==> config.mk <==
export PLATFORM = ihp-sg13g2
export DESIGN_NAME = multi_stream_controller
export DESIGN_NICKNAME = d
export VERILOG_FILES = /design/src/rtl/multi_stream_controller.sv
export SDC_FILE = /design/constraint.sdc
export NUM_CORES = 1
export LEC_CHECK = 0
export ABC_CLOCK_PERIOD_IN_PS = 5200
export BUFFER_PORTS_ARGS = -buffer_cell sg13g2_buf_2
export CAP_MARGIN = 40
export CORE_ASPECT_RATIO = 0.6
export CORE_MARGIN = 24
export CORE_UTILIZATION = 25
export DETAILED_ROUTE_END_ITERATION = 6
export HOLD_SLACK_MARGIN = 0.02
export SETUP_SLACK_MARGIN = 0.5
export SLEW_MARGIN = 20
export SYNTH_ARGS = -nofsm -noshare
export SYNTH_HDL_FRONTEND = slang
export SYNTH_SLANG_ARGS = --single-unit
==> constraint.sdc <==
create_clock -name clk -period 5.2 [get_ports clk]
set_input_delay 0.52 -clock clk [delete_from_list [all_inputs] [get_ports clk]]
set_output_delay 0.52 -clock clk [all_outputs]
set_load 0.02 [all_outputs]
==> src/rtl/multi_stream_controller.sv <==
// multi_stream_controller: loads a config block, fills instruction memory, then runs the MVP core
// servicing trapped multi-channel I/O and matrix-offload requests.
// Ports:
//   clk, rst_n                       clock, asynchronous active-low reset
//   params_fifo_dout/empty_n/deq     config byte stream (low byte of dout used)
//   instr_wen/full_n/wadr            instruction memory fill
//   input_wen/full_n/wadr            per-channel input streams (packed, ch0 in LSBs)
//   output_wb_ren/empty_n/wb_radr    per-channel output streams (packed, ch0 in LSBs)
//   mem_addr/mem_read/mem_write      core access trap
//   mvp_core_en                      registered core run enable
//   offload_start/busy/done          matrix offload handshake
//   iter_count, done, state_r        status and debug state
module multi_stream_controller #(
    parameter int INPUT_FIFO_WIDTH     = 16,
    parameter int ADDR_WIDTH           = 16,
    parameter int INSTR_MEM_ADDR_WIDTH = 8,
    parameter int DATA_MEM_ADDR_WIDTH  = 12,
    parameter int NUM_IN_CH            = 2,
    parameter int NUM_OUT_CH           = 2,
    parameter int CONFIG_DATA_WIDTH    = 8,
    parameter logic [ADDR_WIDTH-1:0] OFFLOAD_ADDR = 16'h2000
) (
    input  logic                                      clk,
    input  logic                                      rst_n,
    input  logic [INPUT_FIFO_WIDTH-1:0]               params_fifo_dout,
    input  logic                                      params_fifo_empty_n,
    output logic                                      params_fifo_deq,
    input  logic                                      instr_wen,
    output logic                                      instr_full_n,
    output logic [INSTR_MEM_ADDR_WIDTH-1:0]           instr_wadr,
    input  logic [NUM_IN_CH-1:0]                      input_wen,
    output logic [NUM_IN_CH-1:0]                      input_full_n,
    output logic [NUM_IN_CH*DATA_MEM_ADDR_WIDTH-1:0]  input_wadr,
    input  logic [NUM_OUT_CH-1:0]                     output_wb_ren,
    output logic [NUM_OUT_CH-1:0]                     output_empty_n,
    output logic [NUM_OUT_CH*DATA_MEM_ADDR_WIDTH-1:0] output_wb_radr,
    input  logic [ADDR_WIDTH-1:0]                     mem_addr,
    input  logic                                      mem_read,
    input  logic                                      mem_write,
    output logic                                      mvp_core_en,
    output logic                                      offload_start,
    output logic                                      offload_busy,
    input  logic                                      offload_done,
    output logic [15:0]                               iter_count,
    output logic                                      done,
    output logic [2:0]                                state_r
);
    localparam int NUM_CONFIGS = 4 + 4 * (NUM_IN_CH + NUM_OUT_CH);
    localparam int CW  = CONFIG_DATA_WIDTH;
    localparam int FW  = 2 * CW;
    localparam int DW  = DATA_MEM_ADDR_WIDTH;
    localparam int IW  = INSTR_MEM_ADDR_WIDTH;
    localparam int CAW = $clog2(NUM_CONFIGS);

    typedef enum logic [2:0] {IDLE = 3'd0, FILL = 3'd1, RUN = 3'd2, IO = 3'd3, OFFLOAD = 3'd4, DONE = 3'd5} state_t;
    state_t state, next_state;

    logic [NUM_CONFIGS*CW-1:0] cfg;
    logic [CAW-1:0]            cfg_adr;
    logic [IW:0]               instr_adr;
    logic [NUM_IN_CH-1:0]      in_fin;
    logic [NUM_OUT_CH-1:0]     out_fin;
    logic                      io_req, off_req, all_fin;

    // Config words are little-endian byte pairs; word k sits at bit k*FW.
    wire [FW-1:0] instr_max  = cfg[0 +: FW];
    wire [FW-1:0] iter_limit = cfg[(1 + 2 * (NUM_IN_CH + NUM_OUT_CH)) * FW +: FW];
    wire [DW-1:0] in_off0    = cfg[2 * FW +: DW];
    wire [IW:0]   instr_last = {1'b0, instr_max[IW-1:0]};

    // Config fields wider than the address spaces and the upper FIFO bits are don't-care.
    logic unused_bits;
    assign unused_bits = ^{cfg, params_fifo_dout};

    assign state_r    = state;
    assign instr_wadr = instr_adr[IW-1:0];
    assign io_req     = mem_read && mem_addr == ADDR_WIDTH'(in_off0);
    assign off_req    = mem_write && mem_addr == OFFLOAD_ADDR;
    assign all_fin    = &in_fin && &out_fin;

    // Counters are one bit wider than the address so off+max+1 never wraps.
    for (genvar i = 0; i < NUM_IN_CH; i++) begin : g_in
        wire [DW-1:0] off  = cfg[(2 + 2 * i) * FW +: DW];
        wire [DW-1:0] mx   = cfg[(1 + 2 * i) * FW +: DW];
        wire [DW:0]   last = {1'b0, off} + {1'b0, mx};
        logic [DW:0]  adr;
        assign input_full_n[i]          = state == IO && adr <= last;
        assign in_fin[i]                = adr > last;
        assign input_wadr[i*DW +: DW]   = adr[DW-1:0];
        always_ff @(posedge clk or negedge rst_n)
            if (!rst_n) adr <= '0;
            else if (state == RUN && next_state == IO) adr <= {1'b0, off};
            else if (input_wen[i] && input_full_n[i]) adr <= adr + 1'b1;
    end

    for (genvar j = 0; j < NUM_OUT_CH; j++) begin : g_out
        wire [DW-1:0] off  = cfg[(2 + 2 * NUM_IN_CH + 2 * j) * FW +: DW];
        wire [DW-1:0] mx   = cfg[(1 + 2 * NUM_IN_CH + 2 * j) * FW +: DW];
        wire [DW:0]   last = {1'b0, off} + {1'b0, mx};
        logic [DW:0]  adr;
        assign output_empty_n[j]          = state == IO && adr <= last;
        assign out_fin[j]                 = adr > last;
        assign output_wb_radr[j*DW +: DW] = adr[DW-1:0];
        always_ff @(posedge clk or negedge rst_n)
            if (!rst_n) adr <= '0;
            else if (state == RUN && next_state == IO) adr <= {1'b0, off};
            else if (output_wb_ren[j] && output_empty_n[j]) adr <= adr + 1'b1;
    end

    always_ff @(posedge clk or negedge rst_n)
        if (!rst_n) state <= IDLE;
        else state <= next_state;

    // IO is checked before offload so a simultaneous offload request is dropped.
    always_comb begin
        next_state = state;
        case (state)
            IDLE:    if (params_fifo_deq && cfg_adr == CAW'(NUM_CONFIGS - 1)) next_state = FILL;
            FILL:    if (instr_adr == instr_last + 1'b1) next_state = RUN;
            RUN:     next_state = io_req ? IO : off_req ? OFFLOAD : RUN;
            IO:      if (all_fin) next_state = (iter_limit != '0 && iter_count + 16'd1 == 16'(iter_limit)) ? DONE : RUN;
            OFFLOAD: if (offload_done) next_state = RUN;
            DONE:    if (params_fifo_empty_n) next_state = IDLE;
            default: next_state = IDLE;
        endcase
    end

    always_comb begin
        params_fifo_deq = params_fifo_empty_n && state == IDLE;
        instr_full_n    = state == FILL && instr_adr <= instr_last;
        offload_busy    = state == OFFLOAD;
        done            = state == DONE;
    end

    always_ff @(posedge clk or negedge rst_n)
        if (!rst_n) begin
            cfg           <= '0;
            cfg_adr       <= '0;
            instr_adr     <= '0;
            iter_count    <= '0;
            mvp_core_en   <= 1'b0;
            offload_start <= 1'b0;
        end else begin
            mvp_core_en   <= next_state == RUN;
            offload_start <= state == RUN && next_state == OFFLOAD;
            if (params_fifo_deq) begin
                cfg[cfg_adr*CW +: CW] <= params_fifo_dout[CW-1:0];
                cfg_adr <= cfg_adr == CAW'(NUM_CONFIGS - 1) ? '0 : cfg_adr + 1'b1;
            end
            if (state == IDLE && next_state == FILL) instr_adr <= '0;
            else if (instr_wen && instr_full_n) instr_adr <= instr_adr + 1'b1;
            if (state == DONE && next_state == IDLE) iter_count <= '0;
            else if (state == IO && next_state != IO) iter_count <= iter_count + 16'd1;
        end
endmodule
==> results.json, run 1 <==
{
  "outcome": "complete, no violations",
  "metal2_usage": 0.113,
  "final_max_slew_viol_count": 0,
  "path_class": "reg -> reg",
  "setup_viol": 0,
  "final_common_cell": "nand2_1",
  "rsz0062_at_grt": "no",
  "cts.repair.resized": 0,
  "rows": 70,
  "vias_per_cell": 6.68,
  "ir_worst_vdd_v": 0.00697,
  "postCtsSetupBuffers": 0,
  "nWellTaps": 0,
  "yosysTopAreaCell": "dfrbpq_1",
  "drt-total-wl_um": 71400,
  "seq_area_frac_synth": 0.333,
  "drive_above_1_share": 0.0832,
  "end_kind": "flip-flop",
  "start_util": 0.255,
  "grt.metal3_usage": 0.112,
  "dpl.hpwl_um": 58300,
  "grt_pass1_wl_um": 106000,
  "dieArea_um2": 159000,
  "period_share": 0.672,
  "wl_per_cell_um": 33.2,
  "root_buffer": "buf_16",
  "drt_pass1_iterations": 5,
  "setup_ws_ps": 1710,
  "core_area_um2": 119000,
  "p_total_mw": 6.98,
  "synth_warnings": 1,
  "syn_area_per_cell_um2": 13.6,
  "pre_cts_ws_ps": 1750,
  "grt.total_usage": 0.0569,
  "htreeDepth": 2,
  "grt_max_degree": 9,
  "synth_ff_type": "dfrbpq_1",
  "syn_nets": 2274,
  "nets": 2194,
  "finalNonFillerCells": 2152,
  "place_inst": 2118,
  "cp-start-kind": "flip-flop",
  "finalHoldViolations": 0,
  "numCtsBuffers": 31,
  "area_delta_synth_final_pct": 0.489,
  "critPathMaxFanout": 8,
  "required_ps": 5330,
  "ys_ff_latch": 207,
  "vias": 14380,
  "slew_headroom": 0.736,
  "postSynthCellCount": 2231,
  "synth_area_leaders": "dfrbpq_1 33%, mux2_1 6.4%, buf_1 6.0%",
  "max_slew.worst_pin.slew_ps": 662,
  "crit_arrival_ps": 3620,
  "antenna_found_initial": 0,
  "portBuffers": 119,
  "die-height_um": 318,
  "tritoncts": "done",
  "holdCritPathClass": "reg -> reg",
  "antenna_left": 0,
  "syn-cell-area_um2": 30400,
  "pin_count": 128,
  "fmax_mhz": 286,
  "antenna_cells": 0,
  "grt_overflow_total": 0,
  "route.detailed.drc": 0,
  "clk_pin_slew_ps": 30,
  "clk_latency_ps": 260,
  "drt_iter0_markers": 757,
  "fanout_violations": 0,
  "fin_setup_tns_ps": 0,
  "drv_cap": 0,
  "grt_pass1_vias": 15016,
  "gp_congestion": 0.476,
  "grt_most_used_layer": "Metal2",
  "fp.dieW_um": 498,
  "final_util": 0.257,
  "hold_buffers": 0,
  "metal4_usage": 0.000391,
  "power.density_nw_per_um2": 228,
  "clock-sinks": 207,
  "synth.top_cell.area_share": 0.333,
  "ys_types": 35,
  "clock_path_buffers": 3,
  "skew_ps": 9.46,
  "fin_crit_ps": 3490,
  "power_leakage_nw": 5660,
  "final_cell_mix": "227 x nand2_1, 207 x dfrbpq_1, 183 x o21ai_1"
}
==> sequential cells by signal, summed over array words and instances, names as in the netlist <==
register,cells
iter_count,16
cfg_adr,5
state_r,3
g_out.adr,26
cfg,120
g_in.adr,26
mvp_core_en,1
offload_start,1
instr_adr,9
==> synth_stat cells, drive strengths merged (44+ instances only) <==
library cell,count
nand3,102
a21o,44
dfrbpq,207
nand2,230
nor3,64
a21oi,103
and2,62
a221oi,48
inv,99
mux2,107
nand4,44
o21ai,183
xnor2,89
nor2,164
buf,359
==> metal layers <==
layer   wire, µm  vias up
Metal1         -     7452
Metal2     31600     6675
Metal3     37900      231
Metal4      1110       22
Metal5       716        -
==> power breakdown <==
group          switching (mW)  internal, mW
Clock                   0.517         0.924
Sequential              0.425          2.69
Combinational            1.40          1.02
Total                    2.34          4.63
==> critical path, cell delays in order, from the launching register on <==
cell and delay (ps):
dfrbpq_1 240, a22oi_1 150, o21ai_1 270, a21oi_2 150
o21ai_1 270, buf_1 180, nand3_1 160, a221oi_1 280
or2_1 170, nor2_1 50, nand2_1 50, nand4_1 320
a21oi_2 170, buf_1 200, buf_1 190, buf_1 210
mux2_1 210, o21ai_1 80
==> metrics by stage <==
| stage | hold WS [ps] | instance area [µm²] |
|---|---|---|
| 6_report | 303 | 30600 |
| 5_1_grt | 335 | 30600 |
| 2_1_floorplan | 274 | 30400 |
| 3_5_place_dp | 300 | 29100 |
| 4_1_cts | 307 | 30600 |
| 3_3_place_gp | 293 | 29100 |
==> logic make-up after synthesis <==
| kind of cell | Yosys count | synth area share |
|---|---|---|
| muxes | 107 | 0.0638 |
| DFF | 207 | 0.333 |
| and+or+nand+nor | 910 | 0.270 |
| xor gates and xnor gates | 130 | 0.0620 |
| AOI/OAI and AO/OA | 419 | 0.143 |
| buffers and inverters | 458 | 0.128 |
==> final timing paths <==
check	start	to	slack [ps]	depth (start not counted)
max	cfg[17]	g_in[0].adr[2]	1710	17
max in group asynchronous	rst_n	g_in[1].adr[4]	3340	6
min	cfg[117]	cfg[117]	300	2
min reg2reg	cfg[117]	cfg[117]	300	2
max reg2reg	cfg[17]	g_in[0].adr[2]	1710	17
min in group asynchronous	rst_n	g_in[0].adr[5]	540	1
==> area by class of cell <==
cell class / count / area (µm²)
multi-input cells: 1566 / 16400
fillers: 8191 / 88600
repair buffers: 246 / 2000
clock inverters: 1 / 5.44
inverters: 99 / 539
flip-flops and latches: 207 / 10100
clock buffers: 33 / 1500
Note: power is estimated with default switching activity, not from simulation.
==> run 2: changes to the inputs <==
ABC_CLOCK_PERIOD_IN_PS = 3400   (was 5200)
clock period = 3.4 ns   (was 5.2 ns; I/O delays follow)
==> run 2 against run 1 <==
Net effect: combinational power up 64%; count of clock-buffer cells in the layout unchanged; register-to-register slack worse by 1100 ps; critical path type unchanged; global-route usage up 0.071 points; critical path depth up 2; first-iteration DRC count up 0.66%.
==> results.json, run 2 (same netlist as run 1, synthesis figures left out) <==
{
  "drt_iter0_markers": 762,
  "crit_arrival_ps": 2970,
  "path_class": "reg -> reg",
  "min_from": "cfg[107]",
  "vias": 14767,
  "holdWs_ps": 312,
  "rsz0062_at_grt": "yes",
  "grt_overflow_total": 0,
  "min_path_cells": 2,
  "slew_headroom": 0.741,
  "setup_viol": 0,
  "antenna_left": 0,
  "largest_register_ffs": 120,
  "hold_buffers": 0,
  "power_leakage_nw": 5610,
  "pin_count": 128,
  "required_ps": 3540,
  "crit_path_frequent_cell": "buf_8",
  "metal2_length_um": 32900,
  "fin_setup_tns_ps": 0,
  "area_delta_synth_final_pct": 4.33,
  "start_util": 0.255,
  "period_share": 0.832,
  "critPathMaxStageDelay_ps": 220,
  "clk_pin_slew_ps": 30,
  "path_buf_inv": 6,
  "max_slew.worst_pin.slew_ps": 648,
  "reg2regPathDepth": 19,
  "core_area_um2": 119000,
  "r2r-end": "iter_count[13]",
  "final_area_um2": 31800,
  "largest_register": "cfg",
  "clock_path_buffers": 3,
  "holdPathEnd": "cfg[107]",
  "wl_metal3_um": 39300,
  "tritoncts": "done",
  "vias_per_cell": 6.55,
  "nWellTaps": 0,
  "fmax_mhz": 354,
  "fin_crit_ps": 2830,
  "end_kind": "flip-flop",
  "grt_pass1_vias": 15149,
  "fanout_violations": 0,
  "holdCritPathClass": "reg -> reg",
  "rows": 70,
  "final_max_slew_viol_count": 0,
  "clk_latency_ps": 260,
  "die-height_um": 318,
  "cp_top_family": "compound AO/OA/AOI/OAI gates",
  "grt_max_degree": 9,
  "clock-sinks": 207,
  "dieArea_um2": 159000,
  "grt.total_usage": 0.0576,
  "cp-start-kind": "flip-flop",
  "drv_cap": 0,
  "ir_worst_vdd_v": 0.00563,
  "power.density_nw_per_um2": 345,
  "outcome": "complete, no violations",
  "post_dp_cell_area_um2": 29200,
  "fp.dieW_um": 498,
  "nets": 2295,
  "r2r-start": "cfg[97]",
  "wl_per_cell_um": 32.7,
  "final_cell_mix": "227 x nand2_1, 192 x dfrbpq_1, 183 x o21ai_1, 183 x buf_1, 158 x nor2_1",
  "portBuffers": 119,
  "finalHoldViolations": 0,
  "metal4_length_um": 1270,
  "r2r_slack_ps": 570,
  "root_buffer": "buf_16",
  "grt_pass1_wl_um": 108000,
  "top_regs": "cfg (120), g_in.adr (26), g_out.adr (26)",
  "worst_path_max_delay_cell": "o21ai_1",
  "antenna_found_initial": 0,
  "final_common_cell": "nand2_1",
  "skew_ps": 7.78,
  "htreeDepth": 2,
  "route.detailed.drc": 0,
  "drive_above_1_share": 0.116,
  "dpl.hpwl_um": 58500,
  "critPathMaxFanout": 8,
  "drt_pass1_iterations": 5,
  "crit_chain": "a22oi_1, o21ai_1, a21o_1, o21ai_1, buf_8, a21oi_2, mux2_1, a22oi_1, o21ai_1, buf_1, a21o_1, a22oi_1, buf_8, buf_1, buf_8, and3_2, buf_8, nand4_1, mux2_1",
  "gp_congestion": 0.481,
  "antenna_cells": 0,
  "drt-total-wl_um": 73700,
  "numCtsBuffers": 31
}
## run 2: cell count changes in the layout (fill, tap and decap cells not counted), sizes merged
cell | before | now
buf | 279 | 380
## run 2: metrics by stage
step	utilization	setup WS (ps)	std cells	power (mW)
after floorplan	-	989	2231	7.94
after global placement	0.245	330	2127	8.33
after detailed placement	0.245	255	2127	8.39
after CTS	0.260	408	2182	10.7
after global routing	0.267	347	2253	11.5
final	0.267	571	2253	11.0
## run 2: area by class of cell
| type | instances | area, µm² |
|---|---|---|
| timing repair buffer | 347 | 3030 |
| sequential | 207 | 10200 |
| multi-input combinational | 1566 | 16500 |
| clock inverter | 1 | 5.44 |
| inverter | 99 | 544 |
| clock buffer | 33 | 1500 |
| fill | 8145 | 87400 |
## run 2: routing by layer
metal,part of all wire,GRT usage
Metal5,0.0024,0.000401
Metal4,0.017,0.00172
Metal3,0.53,0.115
Metal2,0.45,0.113
## run 2: worst max-delay path by stage
stage	startpoint	endpoint	slack (ps)	depth (start not counted)
global route	cfg[97]	output_empty_n[0]	350	16
CTS	cfg[97]	output_empty_n[0]	410	16
floorplan	cfg[33]	iter_count[13]	990	19
finish	cfg[97]	iter_count[13]	570	19
detailed placement	cfg[128]	iter_count[2]	260	15
global placement	cfg[128]	iter_count[2]	330	15
## run 2: worst reg2reg max path: stages (launching register included)
cell and delay, ps:
dfrbpq_2 200, a22oi_1 140, o21ai_1 220, a21o_1 210, o21ai_1 100, buf_8 100
a21oi_2 120, mux2_1 190, a22oi_1 130, o21ai_1 130, buf_1 90, a21o_1 100
a22oi_1 110, buf_8 110, buf_1 90, buf_8 90, and3_2 180, buf_8 100
nand4_1 140, mux2_1 170
## run 2: what timing repair did
| item | CTS | global route |
|---|---|---|
| resized for setup | 15 | 55 |
| setup endpoints to repair | 40 | 49 |
| setup buffers | 21 | 71 |
| pin swaps | 22 | 61 |
| hold endpoints to repair | 0 | 0 |
## run 2: report_power, final
part	switching [mW]	internal, mW
registers	0.656	4.13
logic	2.22	1.73
clock network	0.790	1.41
==> run 3: changes to the inputs <==
ABC_CLOCK_PERIOD_IN_PS = 2700   (was 3400)
clock period = 2.7 ns   (was 3.4 ns; I/O delays follow)
==> run 3 against run 2 <==
Net effect: the run now ends with negative setup slack unresolved; count of clock-buffer cells in the layout unchanged; final cell count increased by 3.5%; clock skew increased by 6.0 ps; worst hold slack got worse by 79 ps; power increased by 29%; worst setup slack got worse by 630 ps; sequential share of layout area decreased by 1.3 points; global-route usage increased by 0.22 points; non-clock buffer count increased by 77; routed wire length increased by 3.7%; critical path depth decreased by 3.
==> results.json, run 3 (same netlist as run 1, synthesis figures left out) <==
{
  "gp_congestion": 0.485,
  "critPathMaxStageDelay_ps": 270,
  "final_max_slew_viol_count": 0,
  "metal4_length_um": 1940,
  "worst_path_max_delay_cell": "or4_1",
  "tritoncts": "done",
  "wl_per_cell_um": 32.8,
  "hold_buffers": 0,
  "grt_overflow_total": 0,
  "final_util": 0.278,
  "fp.dieW_um": 498,
  "finalHoldViolations": 0,
  "pre_cts_ws_ps": 21.0,
  "route.detailed.drc": 0,
  "dieArea_um2": 159000,
  "final_cell_mix": "228 x buf_1, 223 x nand2_1, 183 x o21ai_1, 183 x dfrbpq_1, 160 x buf_2",
  "critPathMaxFanout": 5,
  "grt.total_usage": 0.0599,
  "clock-sinks": 207,
  "htreeDepth": 2,
  "clock_path_buffers": 3,
  "fillCellCount": 8097,
  "top_regs": "cfg (120), g_in.adr (26), g_out.adr (26)",
  "setup_viol": 10,
  "grt_max_degree": 9,
  "fmax_mhz": 362,
  "p_total_mw": 14.2,
  "crit_path_frequent_cell": "buf_2",
  "drt_iter0_markers": 754,
  "reg2regPathDepth": 21,
  "numCtsBuffers": 31,
  "holdPathEnd": "cfg[132]",
  "crit_arrival_ps": 2490,
  "nWellTaps": 0,
  "largest_register": "cfg",
  "end_kind": "output pin",
  "nets": 2372,
  "slew_headroom": 0.766,
  "metal2_length_um": 33700,
  "rows": 70,
  "ir_worst_vdd_v": 0.0104,
  "period_share": 1.02,
  "clk_latency_ps": 270,
  "cp-start-kind": "flip-flop",
  "final_common_cell": "buf_1",
  "holdCritPathClass": "in -> reg",
  "setup_ws_ps": -61.5,
  "drive_above_1_share": 0.140,
  "rsz0062_at_grt": "yes",
  "antenna_left": 0,
  "max_slew.worst_pin.slew_ps": 586,
  "min_path_cells": 3,
  "outcome": "finished, violations left",
  "vias_per_cell": 6.57,
  "drv_cap": 0,
  "root_buffer": "buf_16",
  "core_area_um2": 119000,
  "power.density_nw_per_um2": 428,
  "pin_count": 128,
  "crit_chain": "buf_2, nor2_2, or3_1, nand4_1, buf_2, a221oi_1, nor4_2, a21oi_2, a221oi_1, or4_1, nand3b_1, a22oi_1, buf_2, and2_2, nor2_2, buf_8",
  "power_leakage_nw": 5550,
  "cp_top_family": "simple AND/OR/NAND/NOR gates",
  "start_util": 0.255,
  "largest_register_ffs": 120,
  "fin_crit_ps": 2760,
  "r2r-end": "g_out[0].adr[0]",
  "drt_pass1_iterations": 5,
  "r2r_slack_ps": -40,
  "skew_ps": 13.8,
  "r2r-start": "cfg[97]",
  "min_from": "params_fifo_dout[4]",
  "grt_pass1_vias": 15644,
  "path_buf_inv": 4,
  "area_delta_synth_final_pct": 8.76,
  "portBuffers": 119,
  "path_class": "reg -> out",
  "clk_pin_slew_ps": 30,
  "dpl.hpwl_um": 60500,
  "failed_checks": "negative setup slack",
  "fin_setup_tns_ps": -297,
  "fanout_violations": 0,
  "grt_pass1_wl_um": 112000,
  "die-height_um": 318,
  "wl_metal3_um": 40200,
  "required_ps": 2430,
  "drt-total-wl_um": 76400,
  "antenna_found_initial": 2,
  "vias": 15313
}
[run 3: changes by cell type in the layout (fill, tap and decap cells not counted), sizes merged]
cell | before | now
buf | 380 | 457
antennanp | 0 | 1
[run 3: how the worst max path moves through the flow]
stage / startpoint / to / slack [ps] / cells after the start
after floorplan: cfg[33] / g_in[0].adr[2] / 360 / 21
after global placement: cfg[48] / iter_count[3] / 70 / 15
after detailed placement: cfg[81] / g_out[0].adr[0] / 20 / 17
after CTS: cfg[81] / output_empty_n[0] / -130 / 15
after global routing: cfg[81] / output_empty_n[0] / -300 / 16
final: cfg[97] / output_empty_n[0] / -60 / 16
[run 3: report_power, final]
group,switching [mW],total (mW),internal [mW]
sequential,0.769,5.98,5.21
clock,1.00,2.79,1.78
combinational,2.98,5.40,2.42
[run 3: layout make-up]
cell class,instances,area [µm²],area share
Inverter,99,552,0.0167
Clock inverter,1,5.44,0.000164
Multi-Input combinational cell,1566,16700,0.503
Clock buffer,33,1500,0.0452
Sequential cell,207,10200,0.308
Timing Repair Buffer,424,4200,0.127
Antenna cell,1,5.44,0.000164
[run 3: per-layer routing]
layer   track usage  share of wire
Metal5      0.00158         0.0075
Metal4     0.000860          0.025
Metal3        0.117           0.53
Metal2        0.119           0.44
[run 3: worst reg2reg max path, stage by stage (launching register included)]
cell and delay [ps]:
dfrbpq_1 180, buf_2 100, nor2_2 110, or3_1 170, nand4_1 140, buf_2 130
a221oi_1 160, nor4_2 80, a21oi_2 70, a221oi_1 80, or4_1 270, nand3b_1 130
a22oi_1 180, buf_2 150, buf_1 80, buf_2 80, buf_8 70, a21oi_2 60
buf_8 110, buf_8 90, xnor2_1 90, a21oi_1 80
[run 3: stage by stage]
step	cell area [µm²]	instances	hold slack, ps
global placement	30000	2203	287
detailed placement	30000	2203	294
finish	33100	2331	233
global route	33100	2331	215
floorplan	30600	2231	274
CTS	32600	2294	194
[run 3: timing repair]
action	in CTS	in global routing
setup endpoints to repair	76	80
pin swaps	78	59
hold endpoints to repair	0	0
setup buffers	57	36
resized for setup	93	41
